[config.mk]
export PLATFORM = ihp-sg13g2
export DESIGN_NAME = logarithmic_converter_pipe
export DESIGN_NICKNAME = d
export VERILOG_FILES = /design/src/rtl/logarithmic_converter_pipe.sv
export SDC_FILE = /design/constraint.sdc
export NUM_CORES = 1
export LEC_CHECK = 0
export ABC_AREA = 1
export ABC_CLOCK_PERIOD_IN_PS = 1100
export BUFFER_PORTS_ARGS = -buffer_cell sg13g2_buf_2
export CORE_MARGIN = 25
export CORE_UTILIZATION = 45
export DETAILED_ROUTE_END_ITERATION = 7
export PLACE_DENSITY = 0.78
export SETUP_SLACK_MARGIN = 0.15
export SLEW_MARGIN = 5
export SYNTH_ARGS = -nofsm -noshare
export SYNTH_HDL_FRONTEND = slang
export SYNTH_SLANG_ARGS = --single-unit
[constraint.sdc]
create_clock -name clk -period 1.1 [get_ports clk]
set_input_delay 0.22 -clock clk [delete_from_list [all_inputs] [get_ports clk]]
set_output_delay 0.22 -clock clk [all_outputs]
set_load 0.005 [all_outputs]
[src/rtl/logarithmic_converter_pipe.sv]
// Two-stage elastic Mitchell linear-to-log converter producing {K, frac} words.
// Stage 1 finds the leading-one position; stage 2 left-aligns the mantissa bits below it.
module logarithmic_converter_pipe #(
  parameter int DataIN_width     = 16,
  parameter int truncation_width = 6,
  parameter int bw_lg            = $clog2(DataIN_width)
) (
  input  logic                                 clk,
  input  logic                                 rst_n,
  input  logic                                 in_valid,
  output logic                                 in_ready,
  input  logic [DataIN_width-1:0]              in_data,
  output logic                                 out_valid,
  input  logic                                 out_ready,
  output logic [bw_lg+truncation_width+1:0]    out_log,
  output logic                                 out_zero
);

  localparam int KW = bw_lg + 1;
  localparam int FW = truncation_width + 1;
  localparam int XW = DataIN_width + FW;

  logic                    s1_valid;
  logic [DataIN_width-1:0] s1_data;
  logic [KW-1:0]           s1_k;
  logic                    s1_zero;
  logic                    s2_advance;

  logic [KW-1:0]           lod_k;
  logic [KW-1:0]           shamt;
  logic [XW-1:0]           aligned;
  logic [FW-1:0]           frac;

  assign s2_advance = !out_valid || out_ready;
  assign in_ready   = !s1_valid || s2_advance;

  // Priority leading-one detector: the highest set bit wins.
  always_comb begin
    lod_k = '0;
    for (int unsigned i = 0; i < DataIN_width; i++) begin
      if (in_data[i]) lod_k = KW'(i);
    end
  end

  // Shifting {data, zero pad} left by W-K pushes the leading one out of the top and
  // leaves data[K-1:0] left-aligned; the top FW bits are the floor-truncated fraction.
  always_comb begin
    shamt   = KW'(DataIN_width) - s1_k;
    aligned = {s1_data, {FW{1'b0}}} << shamt;
    frac    = FW'(aligned >> DataIN_width);
  end

  always_ff @(posedge clk or negedge rst_n) begin
    if (!rst_n) begin
      s1_valid <= 1'b0;
      s1_data  <= '0;
      s1_k     <= '0;
      s1_zero  <= 1'b0;
    end else if (in_ready) begin
      s1_valid <= in_valid;
      if (in_valid) begin
        s1_data <= in_data;
        s1_k    <= lod_k;
        s1_zero <= (in_data == '0);
      end
    end
  end

  always_ff @(posedge clk or negedge rst_n) begin
    if (!rst_n) begin
      out_valid <= 1'b0;
      out_log   <= '0;
      out_zero  <= 1'b0;
    end else if (s2_advance) begin
      out_valid <= s1_valid;
      if (s1_valid) begin
        out_zero <= s1_zero;
        out_log  <= s1_zero ? '0 : {s1_k, frac};
      end
    end
  end

endmodule

=== After elaboration in Yosys (flattened, before gate mapping) ===
Cells that the tools add are included.
W data, S select, Z words.

* Logic and storage cells: 32
* Bits of input ports: 20
* ROM bits: 0
* Bits in latches: 0
* Bits in registers: 37
* Memories: 0
* Memory bits (writable): 0

* $mul: 0
* Muxes and demuxes: 16
* Div/mod/pow operators: 0
* Reduce and logical (&&, ||, !) cells: 7
* Order comparisons: 0
* Shift-type cells: 1
* Equal/unequal tests: 0
* Bitwise logic cells: 0
* Add/sub/neg operators: 1

{| class="wikitable"
|+ Operators with widths
! cell !! count
|-
| $mux W5 || 11
|-
| $shl A23 B5 Y23 || 1
|-
| $logic_not A16 Y1 || 1
|-
| $mux W12 || 1
|-
| $sub A5 B5 Y5 const A || 1
|-
| $mux W2 || 2
|-
| $reduce_and A2 Y1 || 2
|-
| $mux W3 || 1
|-
| $logic_not A1 Y1 || 2
|-
| $logic_or A1 B1 Y1 || 2
|-
| $mux W1 || 1
|}

=== Longest topological paths before layout ===
Gate-level depths: netlist of the first run.

* Word-level depth: 15
* Mapped depth: 15
* Depth with buffers taken out: 15

=== Worst setup path before layout of the first run ===
Ideal clock, no wire load.

* Path type: register to register
* Start: register s1_k[0]
* End: register out_log[2]
* Required time: 0.972 ns
* Cell stages (with the launch flop): 12
* Data arrival time: 0.931 ns
* Clock period less this slack: 1.059 ns
* Setup slack: 0.041 ns
* Cell sequence: dfrbpq_1 > buf_8 > nor2_2 > inv_2 > nand2_2 > buf_4 > mux2_1 > nand2_1 > nand3_1 > o21ai_1 > nand2_1 > o21ai_1

* Cells in the longest elaborated chain, start to end: 3

{| class="wikitable"
|+ RTL lines
! item !! line !! text
|-
| from (decl) || 25 || <nowiki>logic [KW-1:0] s1_k;</nowiki>
|-
| from (signal assigned) || 63 || <nowiki>s1_k <= lod_k;</nowiki>
|-
| $sub A5 B5 Y5 || 48 || <nowiki>shamt = KW'(DataIN_width) - s1_k;</nowiki>
|-
| $shl A23 B5 Y23 || 49 || <nowiki>aligned = {s1_data, {FW{1'b0}}} << shamt;</nowiki>
|-
| $mux W12 || 78 || <nowiki>out_log <= s1_zero ? '0 : {s1_k, frac};</nowiki>
|-
| to (signal assigned) || 78 ||
|-
| to (decl) || 15 || <nowiki>output logic [bw_lg+truncation_width+1:0] out_log,</nowiki>
|}

No other way between the ends.
A chain may end at the register's enable or synchronous reset.

=== Worst setup path in the final report of the first run ===
* Start: register s1_k[0]
* End: register out_log[6]

Same word-level chain as after synthesis.

==> flow_summary.yaml, run 1 <==
worst_setup_path:
  crit_buf_inv: 4
  regToRegStartpoint: "s1_k[0]"
  critical-path-max-stage-delay_ns: 0.22
  endpoint_kind: "register"
  critical_path_class: "register to register"
  slowest_stage_cell_crit_path: "dfrbpq_2"
  crit_path_start_kind: "register"
  critPathTopFamily: "compound AO/OA/AOI/OAI gates"
  cp.required_ns: 1.21
  crit_fanout: 8
  crit_arrival_ns: 1.31
  critical_path.cell_chain: "nor2_2, inv_2, nand2_2, inv_4, buf_1, o21ai_1, buf_1, nand2_1, a22oi_1, o21ai_1"
  crit_path_start: "s1_k[0]"
floorplanning:
  well_tap_count: 0
  core_footprint_um2: 7929
  floorplan.initialDensity_pct: 47.69
  num_rows: 23
  design.die.area_um2: 20070
  io_pins: 35
  die_width_um: 141.7
  dieHeight_um: 141.7
detailed_routing:
  drt.antenna.violating_nets: 0
  vias: 2033
  finalWirelength_um: 7473
  wirelength_metal2_um: 3814
  avgRoutedWirePerCell_um: 20.25
  dr.first_iter.drc_count: 130
  metal3WireLength_um: 3563
  drt_drc_violations_left: 0
  vias_per_cell: 5.509
  firstDrtPassIters: 4
  routed_length_on_metal4_um: 94
sta:
  final_clock_period_utilization_by_the_worst_path_pct: 109.1
  worst_slew_pin_slew_ns: 0.2747
  clock-skew-final_ns: 0.005436
  rsz_0062_raised_after_global_routing: "yes"
  slew_violations: 0
  worst_slack_ns: -0.09978
  achievable-frequency_mhz: 833.5
  hold_violations: 0
  period_needed_ns: 1.200
  fanout_violations: 0
  fin_hold_ws_ns: 0.1945
  relative_max_transition_margin_pct: 89.04
  setup_violations: 7
synthesis:
  synth_seq_area_share_pct: 45.35
  yosys.area.top_type: "dfrbpq_1"
  ys.warnings.count: 1
  synth.area.top_cells: "dfrbpq_1, nand2_1, o21ai_1"
  synth.lib_cells_used.distinct: 28
  total_nets_after_synthesis: 303
  share_of_the_synthesized_area_in_the_top_cell_type_pct: 45.35
  synth_area_um2: 3781
  ys_ff_latch: 35
  per_instance_average_area_after_synthesis_um2: 13.36
  synth_cells: 283
  synthTopCellsByCount: "nand2_1, o21ai_1, inv_1"
  synth_ff_type: "dfrbpq_1"
  yosysMostFrequentCell: "nand2_1"
status:
  result_of_the_run: "finished with violations"
  failed_checks: "setup timing"
clocking:
  numCtsBuffers: 9
  max_root_sink_buffers: 2
  worstSkewPairLatency_ns: 0.22
  tritoncts: "done"
  cts_htree_levels: 3
  cts_hold_buf: 0
  path_clk_slew_ns: 0.04
  clock-sinks: 35
  root_buffer: "buf_4"
finish:
  insertedDiodeCount: 0
  finalNetCount: 386
  area.growth.synth_to_final_pct: 24.18
  drive_gt1_share_pct: 23.58
grt:
  grt.total_usage_pct: 5.329
  grt_pass1_wl_um: 11880
  grt_overflow_total: 0
  antenna_found_initial: 0
  maximum_number_of_pins_on_one_net_before_global_route_repair: 9
  via_count_of_the_first_global_routing_pass: 2053
placed_design:
  gp_congestion: 0.5034
  place.detailed.hpwl_um: 6063
  io_buffers: 33
run:
  cap_viol_max_count: 0
min_path:
  hold_class: "primary input to register"
  hold_path_startpoint: "in_data[3]"
power_and_ir_drop:
  powerDensity_nw_per_um2: 796.0
  cellLeakagePower_uw: 0.2251
  worst_ir_drop_vdd_mv: 9.052
  total_power_uw: 3738
-- final cells by class --
class                   count  area (um2)
repair buffers             84       825.6
multi-input cells         189        1713
flip-flops and latches     35        1722
tie cells                   1       7.258
clock buffers               9       130.6
inverters                  46       270.3
clock inverters             5       27.22
fillers                   453        3233
-- metrics by stage --
| step | util (%) | instance area [um2] | std cells | worst slack (ns) | TNS (ns) |
|---|---|---|---|---|---|
| 2_1_floorplan | - | 3814 | 283 | 0.06304 | 0 |
| 3_3_place_gp | 54.99 | 4360 | 344 | 0.01956 | 0 |
| 3_5_place_dp | 54.99 | 4360 | 344 | -0.02695 | -0.04593 |
| 4_1_cts | 57.55 | 4563 | 361 | -0.004512 | -0.008992 |
| 5_1_grt | 59.22 | 4696 | 369 | -0.1682 | -0.8269 |
| 6_report | 59.22 | 4696 | 369 | -0.09978 | -0.2452 |
-- worst paths after layout --
path	depth (start not counted)	slack, ns	to
worst max-delay path	10	-0.1	out_log[6]
worst min-delay path	3	0.19	s1_data[3]
min in group asynchronous	1	0.25	s1_k[3]
worst max register to register	10	-0.1	out_log[6]
worst min register to register	2	0.29	out_log[6]
max in group asynchronous	2	0.57	s1_data[6]
-- per-layer routing --
layer   track usage (%)  share of wire, %
Metal2            12.23                51
Metal3            9.374                48
Metal4                0               1.3
Metal5                0                 0
-- tightest hold or removal path: stages --
cell and delay, ns:
buf_2 0.06, inv_1 0.04, o21ai_1 0.06
-- cells by family (layout without fill, tap and decap cells) --
group	after synthesis	after routing	share of synthesized area, %
mux	3	3	1.440
simple gates	111	111	23.75
buf+inv	58	144	10.46
compound gates	74	74	18.42
flops	35	35	45.35
other cells	1	1	0.1920
xor+xnor	1	1	0.3839
-- flip-flops by register name, indices dropped and copies added (netlist names) --
register   count
s1_k           4
s1_data       16
s1_zero        1
out_log       11
out_zero       1
s1_valid       1
out_valid      1
-- cell usage in the layout (no fill, tap or decap), drive strengths merged --
cell,n
tielo,1
o21ai,47
nor3,3
dfrbpq,35
a22oi,9
nor4,3
nand3b,2
a21oi,17
nand2b,7
nor2b,1
nor2,18
nand2,65
a21o,1
inv,51
and2,1
xnor2,1
mux2,3
buf,93
nand3,11
-- report_power, final --
group	total, uW	switching, uW	internal (uW)
registers	2140	97.4	2050
logic	987	524	463
clock network	607	294	313
total	3740	916	2820
-- repair_timing --
action | in CTS | in global routing
pin swaps | 6 | 13
setup buffers | 3 | 8
resized for setup | 5 | 18
setup endpoints to repair | 9 | 23
(Power assumes the default switching activity.)
==> run 2: changes to the inputs <==
Settings changed: CAP_MARGIN from default to 20, CORE_UTILIZATION 45 to 52, PLACE_DENSITY 0.78 to 0.87, REMOVE_ABC_BUFFERS from default to 1.
==> flow_summary.yaml, run 2 (same netlist as run 1, synthesis figures left out) <==
placed_design:
  place_area_um2: 4356
  pre_cts_ws_ns: -0.04970
  numPlacedInstances: 343
  gp_congestion: 0.5041
  io_buffers: 33
  place.detailed.hpwl_um: 5853
power_and_ir_drop:
  total_power_uw: 3773
  powerDensity_nw_per_um2: 790.7
  worst_ir_drop_vdd_mv: 5.109
  cellLeakagePower_uw: 0.1726
detailed_routing:
  avgRoutedWirePerCell_um: 20.43
  vias: 2122
  dr.first_iter.drc_count: 229
  drt_drc_violations_left: 0
  metal3WireLength_um: 3015
  finalWirelength_um: 7640
  wirelength_metal2_um: 4049
  firstDrtPassIters: 4
  routed_length_on_metal4_um: 572
  drt.antenna.violating_nets: 0
  vias_per_cell: 5.674
sta:
  setup_violations: 4
  worst_slack_ns: -0.01518
  hold_violations: 0
  period_needed_ns: 1.115
  worst_slew_pin_slew_ns: 0.2588
  rsz_0062_raised_after_global_routing: "yes"
  achievable-frequency_mhz: 896.7
  fanout_violations: 0
  final_clock_period_utilization_by_the_worst_path_pct: 101.4
  slew_violations: 0
  clock-skew-final_ns: 0.005961
  relative_max_transition_margin_pct: 89.68
clocking:
  numCtsBuffers: 9
  root_buffer: "buf_4"
  max_root_sink_buffers: 2
  worstSkewPairLatency_ns: 0.23
  clock-sinks: 35
  path_clk_slew_ns: 0.04
  tritoncts: "done"
  cts_hold_buf: 0
  cts_htree_levels: 3
grt:
  grt.total_usage_pct: 6.111
  grt_pass1_wl_um: 12460
  maximum_number_of_pins_on_one_net_before_global_route_repair: 9
  antenna_found_initial: 0
  via_count_of_the_first_global_routing_pass: 2104
  grt_overflow_total: 0
floorplanning:
  well_tap_count: 0
  num_rows: 22
  dieHeight_um: 135.3
  floorplan.initialDensity_pct: 53.82
  core_footprint_um2: 7025
  io_pins: 35
  design.die.area_um2: 18300
  die_width_um: 135.3
worst_setup_path:
  crit_path_start_kind: "register"
  crit_fanout: 5
  critical_path_class: "register to register"
  cp.required_ns: 1.20
  crit_arrival_ns: 1.21
  endpoint_kind: "register"
run:
  cap_viol_max_count: 0
finish:
  layout_common_cells: "nand2_1, o21ai_1, inv_1, buf_2, buf_1"
  reg_with_most_ffs: "s1_data"
  drive_gt1_share_pct: 23.80
  finalNetCount: 391
  number_of_flip_flops_under_the_largest_register_name: 16
  final_core_utilization_pct: 67.92
  insertedDiodeCount: 0
  layout_commonest_cell: "nand2_1"
  largest_registers: "s1_data x16, out_log x11, s1_k x4"
  area.growth.synth_to_final_pct: 26.20
  fin_cells: 374
  final_area_um2: 4772
min_path:
  hold_class: "primary input to register"
status:
  result_of_the_run: "finished with violations"
  failed_checks: "setup timing"
run 2: cell count changes in the layout (fill, tap and decap cells not counted):
cell / change
buf_2: +2
nand2_1: +1
a21oi_2: -1
a21oi_1: +1
nand2_2: -1
nor2_2: -1
buf_8: +3
nor2_1: +1
run 2: metrics by stage:
stage	hold WS (ns)	TNS, ns
global route	0.1699	-0.6452
floorplan	0.2679	-3.982
detailed placement	0.2829	-0.07444
finish	0.1885	-0.04402
CTS	0.1814	0
global placement	0.2778	0
run 2: layout make-up:
cell class	instances	area, um2
sequential	35	1722
inverter	46	270.3
clock inverter	5	27.22
fill	345	2253
timing repair buffer	89	914.5
multi-input combinational	189	1700
tie	1	7.258
clock buffer	9	130.6
run 2: worst max-delay path, cell delays in order, from the launching register on:
cell and delay, ns:
dfrbpq_2 0.21, nor2_2 0.11, inv_2 0.05, nand2_2 0.07, buf_2 0.10, mux2_1 0.18, nand2_1 0.04, nand3_1 0.07
o21ai_1 0.05, nand2_1 0.06, o21ai_1 0.04
run 2: power breakdown:
part,internal (uW),total [uW],switching [uW]
sequential,2050,2140,96.6
clock,313,617,304
combinational,486,1010,528
total,2840,3770,928
run 2: final timing paths:
| path | endpoint | slack (ns) | cells past startpoint | start |
|---|---|---|---|---|
| worst max-delay path | out_log[2] | -0.02 | 10 | s1_k[0] |
| worst min-delay path | s1_data[7] | 0.19 | 3 | in_data[7] |
| worst max register to register | out_log[2] | -0.02 | 10 | s1_k[0] |
| worst min register to register | s1_data[0] | 0.29 | 2 | s1_data[0] |
| max in group asynchronous | out_log[8] | 0.58 | 2 | rst_n |
| min in group asynchronous | out_log[3] | 0.25 | 1 | rst_n |
run 2: per-layer routing:
metal / global-route usage, % / vias to the layer above / part of all wire [%]
Metal5: 0 / - / 0.013
Metal4: 0.2571 / 2 / 7.5
Metal3: 8.707 / 93 / 39
Metal1: - / 1124 / -
Metal2: 16.43 / 903 / 53
run 2: repair_timing:
item / 4_1_cts / 5_1_grt
setup buffers: 13 / 4
gates resized for setup: 10 / 18
setup endpoints to repair: 7 / 24
pin swaps: 15 / 12
==> run 3: changes to the inputs <==
Settings changed: BUFFER_PORTS_ARGS -buffer_cell sg13g2_buf_2 to -buffer_cell sg13g2_buf_4.
==> flow_summary.yaml, run 3 (same netlist as run 1, synthesis figures left out) <==
finish:
  largest_registers: "s1_data x16, out_log x11, s1_k x4"
  number_of_flip_flops_under_the_largest_register_name: 16
  drive_gt1_share_pct: 21.45
  filler_cell_count: 333
  reg_with_most_ffs: "s1_data"
  insertedDiodeCount: 0
  storage_cell_area_um2: 1720
  finalNetCount: 390
  area.growth.synth_to_final_pct: 29.32
  area_of_the_multi_input_gates_um2: 1698
  final_core_utilization_pct: 69.60
  layout_common_cells: "nand2_1, o21ai_1, inv_1, buf_4, buf_1"
  layout_commonest_cell: "nand2_1"
worst_setup_path:
  cp.required_ns: 1.19
  critical-path-max-stage-delay_ns: 0.21
  worst-r2r-cell-count: 8
  critical_path.cell_chain: "nor2_2, xnor2_1, buf_4, o21ai_1, a21oi_1, nor3_1, nand3b_1, o21ai_1"
  crit_buf_inv: 1
  crit_fanout: 8
  slowest_stage_cell_crit_path: "dfrbpq_2"
  crit_arrival_ns: 1.28
  critPathTopFamily: "simple AND/OR/NAND/NOR gates"
  endpoint_kind: "register"
  critical_path_cell_count: 8
  crit_path_start_kind: "register"
  critical_path_class: "register to register"
  path_common_cell: "o21ai_1"
detailed_routing:
  drt_drc_violations_left: 0
  dr.first_iter.drc_count: 145
  avgRoutedWirePerCell_um: 20.65
  vias_per_cell: 5.649
  drt.antenna.violating_nets: 0
  vias: 2107
  firstDrtPassIters: 4
  finalWirelength_um: 7704
floorplanning:
  core_footprint_um2: 7025
  die_width_um: 135.3
  dieHeight_um: 135.3
  design.die.area_um2: 18300
  well_tap_count: 0
  floorplan.initialDensity_pct: 53.82
  io_pins: 35
  num_rows: 22
sta:
  final_clock_period_utilization_by_the_worst_path_pct: 107.7
  worst_slack_ns: -0.08507
  rsz_0062_raised_after_global_routing: "yes"
  period_needed_ns: 1.185
  relative_max_transition_margin_pct: 88.13
  slew_violations: 0
  hold_violations: 0
  achievable-frequency_mhz: 843.8
  fanout_violations: 0
  fin_hold_ws_ns: 0.1886
  setup_violations: 7
  worst_slew_pin_slew_ns: 0.2976
  clock-skew-final_ns: 0.002320
status:
  failed_checks: "setup timing"
  result_of_the_run: "finished with violations"
grt:
  via_count_of_the_first_global_routing_pass: 1981
  maximum_number_of_pins_on_one_net_before_global_route_repair: 9
  grt_overflow_total: 0
  antenna_found_initial: 0
  grt.total_usage_pct: 5.836
  grt_pass1_wl_um: 11840
clocking:
  max_root_sink_buffers: 2
  cts_hold_buf: 0
  path_clk_slew_ns: 0.04
  worstSkewPairLatency_ns: 0.22
  clock-sinks: 35
  tritoncts: "done"
  cts_htree_levels: 3
  numCtsBuffers: 9
  root_buffer: "buf_4"
power_and_ir_drop:
  worst_ir_drop_vdd_mv: 8.490
  powerDensity_nw_per_um2: 781.9
  cellLeakagePower_uw: 0.1694
  total_power_uw: 3823
min_path:
  timing.hold.worst_path_depth: 3
  hold_class: "primary input to register"
placed_design:
  place.detailed.hpwl_um: 5877
  gp_congestion: 0.4969
  io_buffers: 33
run:
  cap_viol_max_count: 0
## run 3: cell count changes in the layout (fill, tap and decap cells not counted), moves of 5 or more
cell / change
buf_4: +33
buf_2: -36
buf_1: +6
buf_8: -5
## run 3: cell type report
class / instances / area share, %
flip-flops and latches: 35 / 35.18
multi-input cells: 189 / 34.73
repair buffers: 88 / 21.22
inverters: 46 / 5.492
clock buffers: 9 / 2.672
clock inverters: 5 / 0.5566
tie cells: 1 / 0.1484
## run 3: what timing repair did
action                     CTS  global route
cloned                       0             0
setup buffers                6            11
setup endpoints to repair   17            23
resized for setup            7            17
pin swaps                    6            12
## run 3: path summary, 6_finish.rpt
path                               endpoint       start  slack [ns]
worst max-delay path             out_log[3]     s1_k[0]       -0.09
worst min-delay path             s1_data[3]  in_data[3]        0.19
worst max register to register   out_log[3]     s1_k[0]       -0.09
worst min register to register   s1_data[3]  s1_data[3]        0.29
max in group asynchronous           s1_zero       rst_n        0.59
min in group asynchronous       s1_data[11]       rst_n        0.22
## run 3: worst min-delay path, stage by stage
cell,delay [ns]
buf_4,0.06
inv_1,0.04
o21ai_1,0.06
## run 3: metrics by stage
stage,setup TNS [ns],instance area [um2],instances,setup WS (ns)
6_report,-0.3167,4890,373,-0.08507
5_1_grt,-0.9071,4890,373,-0.1835
3_5_place_dp,-0.1480,4478,342,-0.04155
3_3_place_gp,-0.006901,4478,342,-0.006901
2_1_floorplan,-3.982,3647,271,-0.3337
4_1_cts,-0.0005022,4705,362,-0.0003353
## run 3: where the power goes
group | switching [uW] | internal, uW
Clock | 277 | 312
Sequential | 107 | 2050
Combinational | 530 | 551
## run 3: layer usage
layer	track usage [%]	part of all wire (%)	wire [um]
Metal2	15.76	56	4298
Metal3	8.213	39	2998
Metal4	0.3085	5.3	407
Metal5	0	0	0
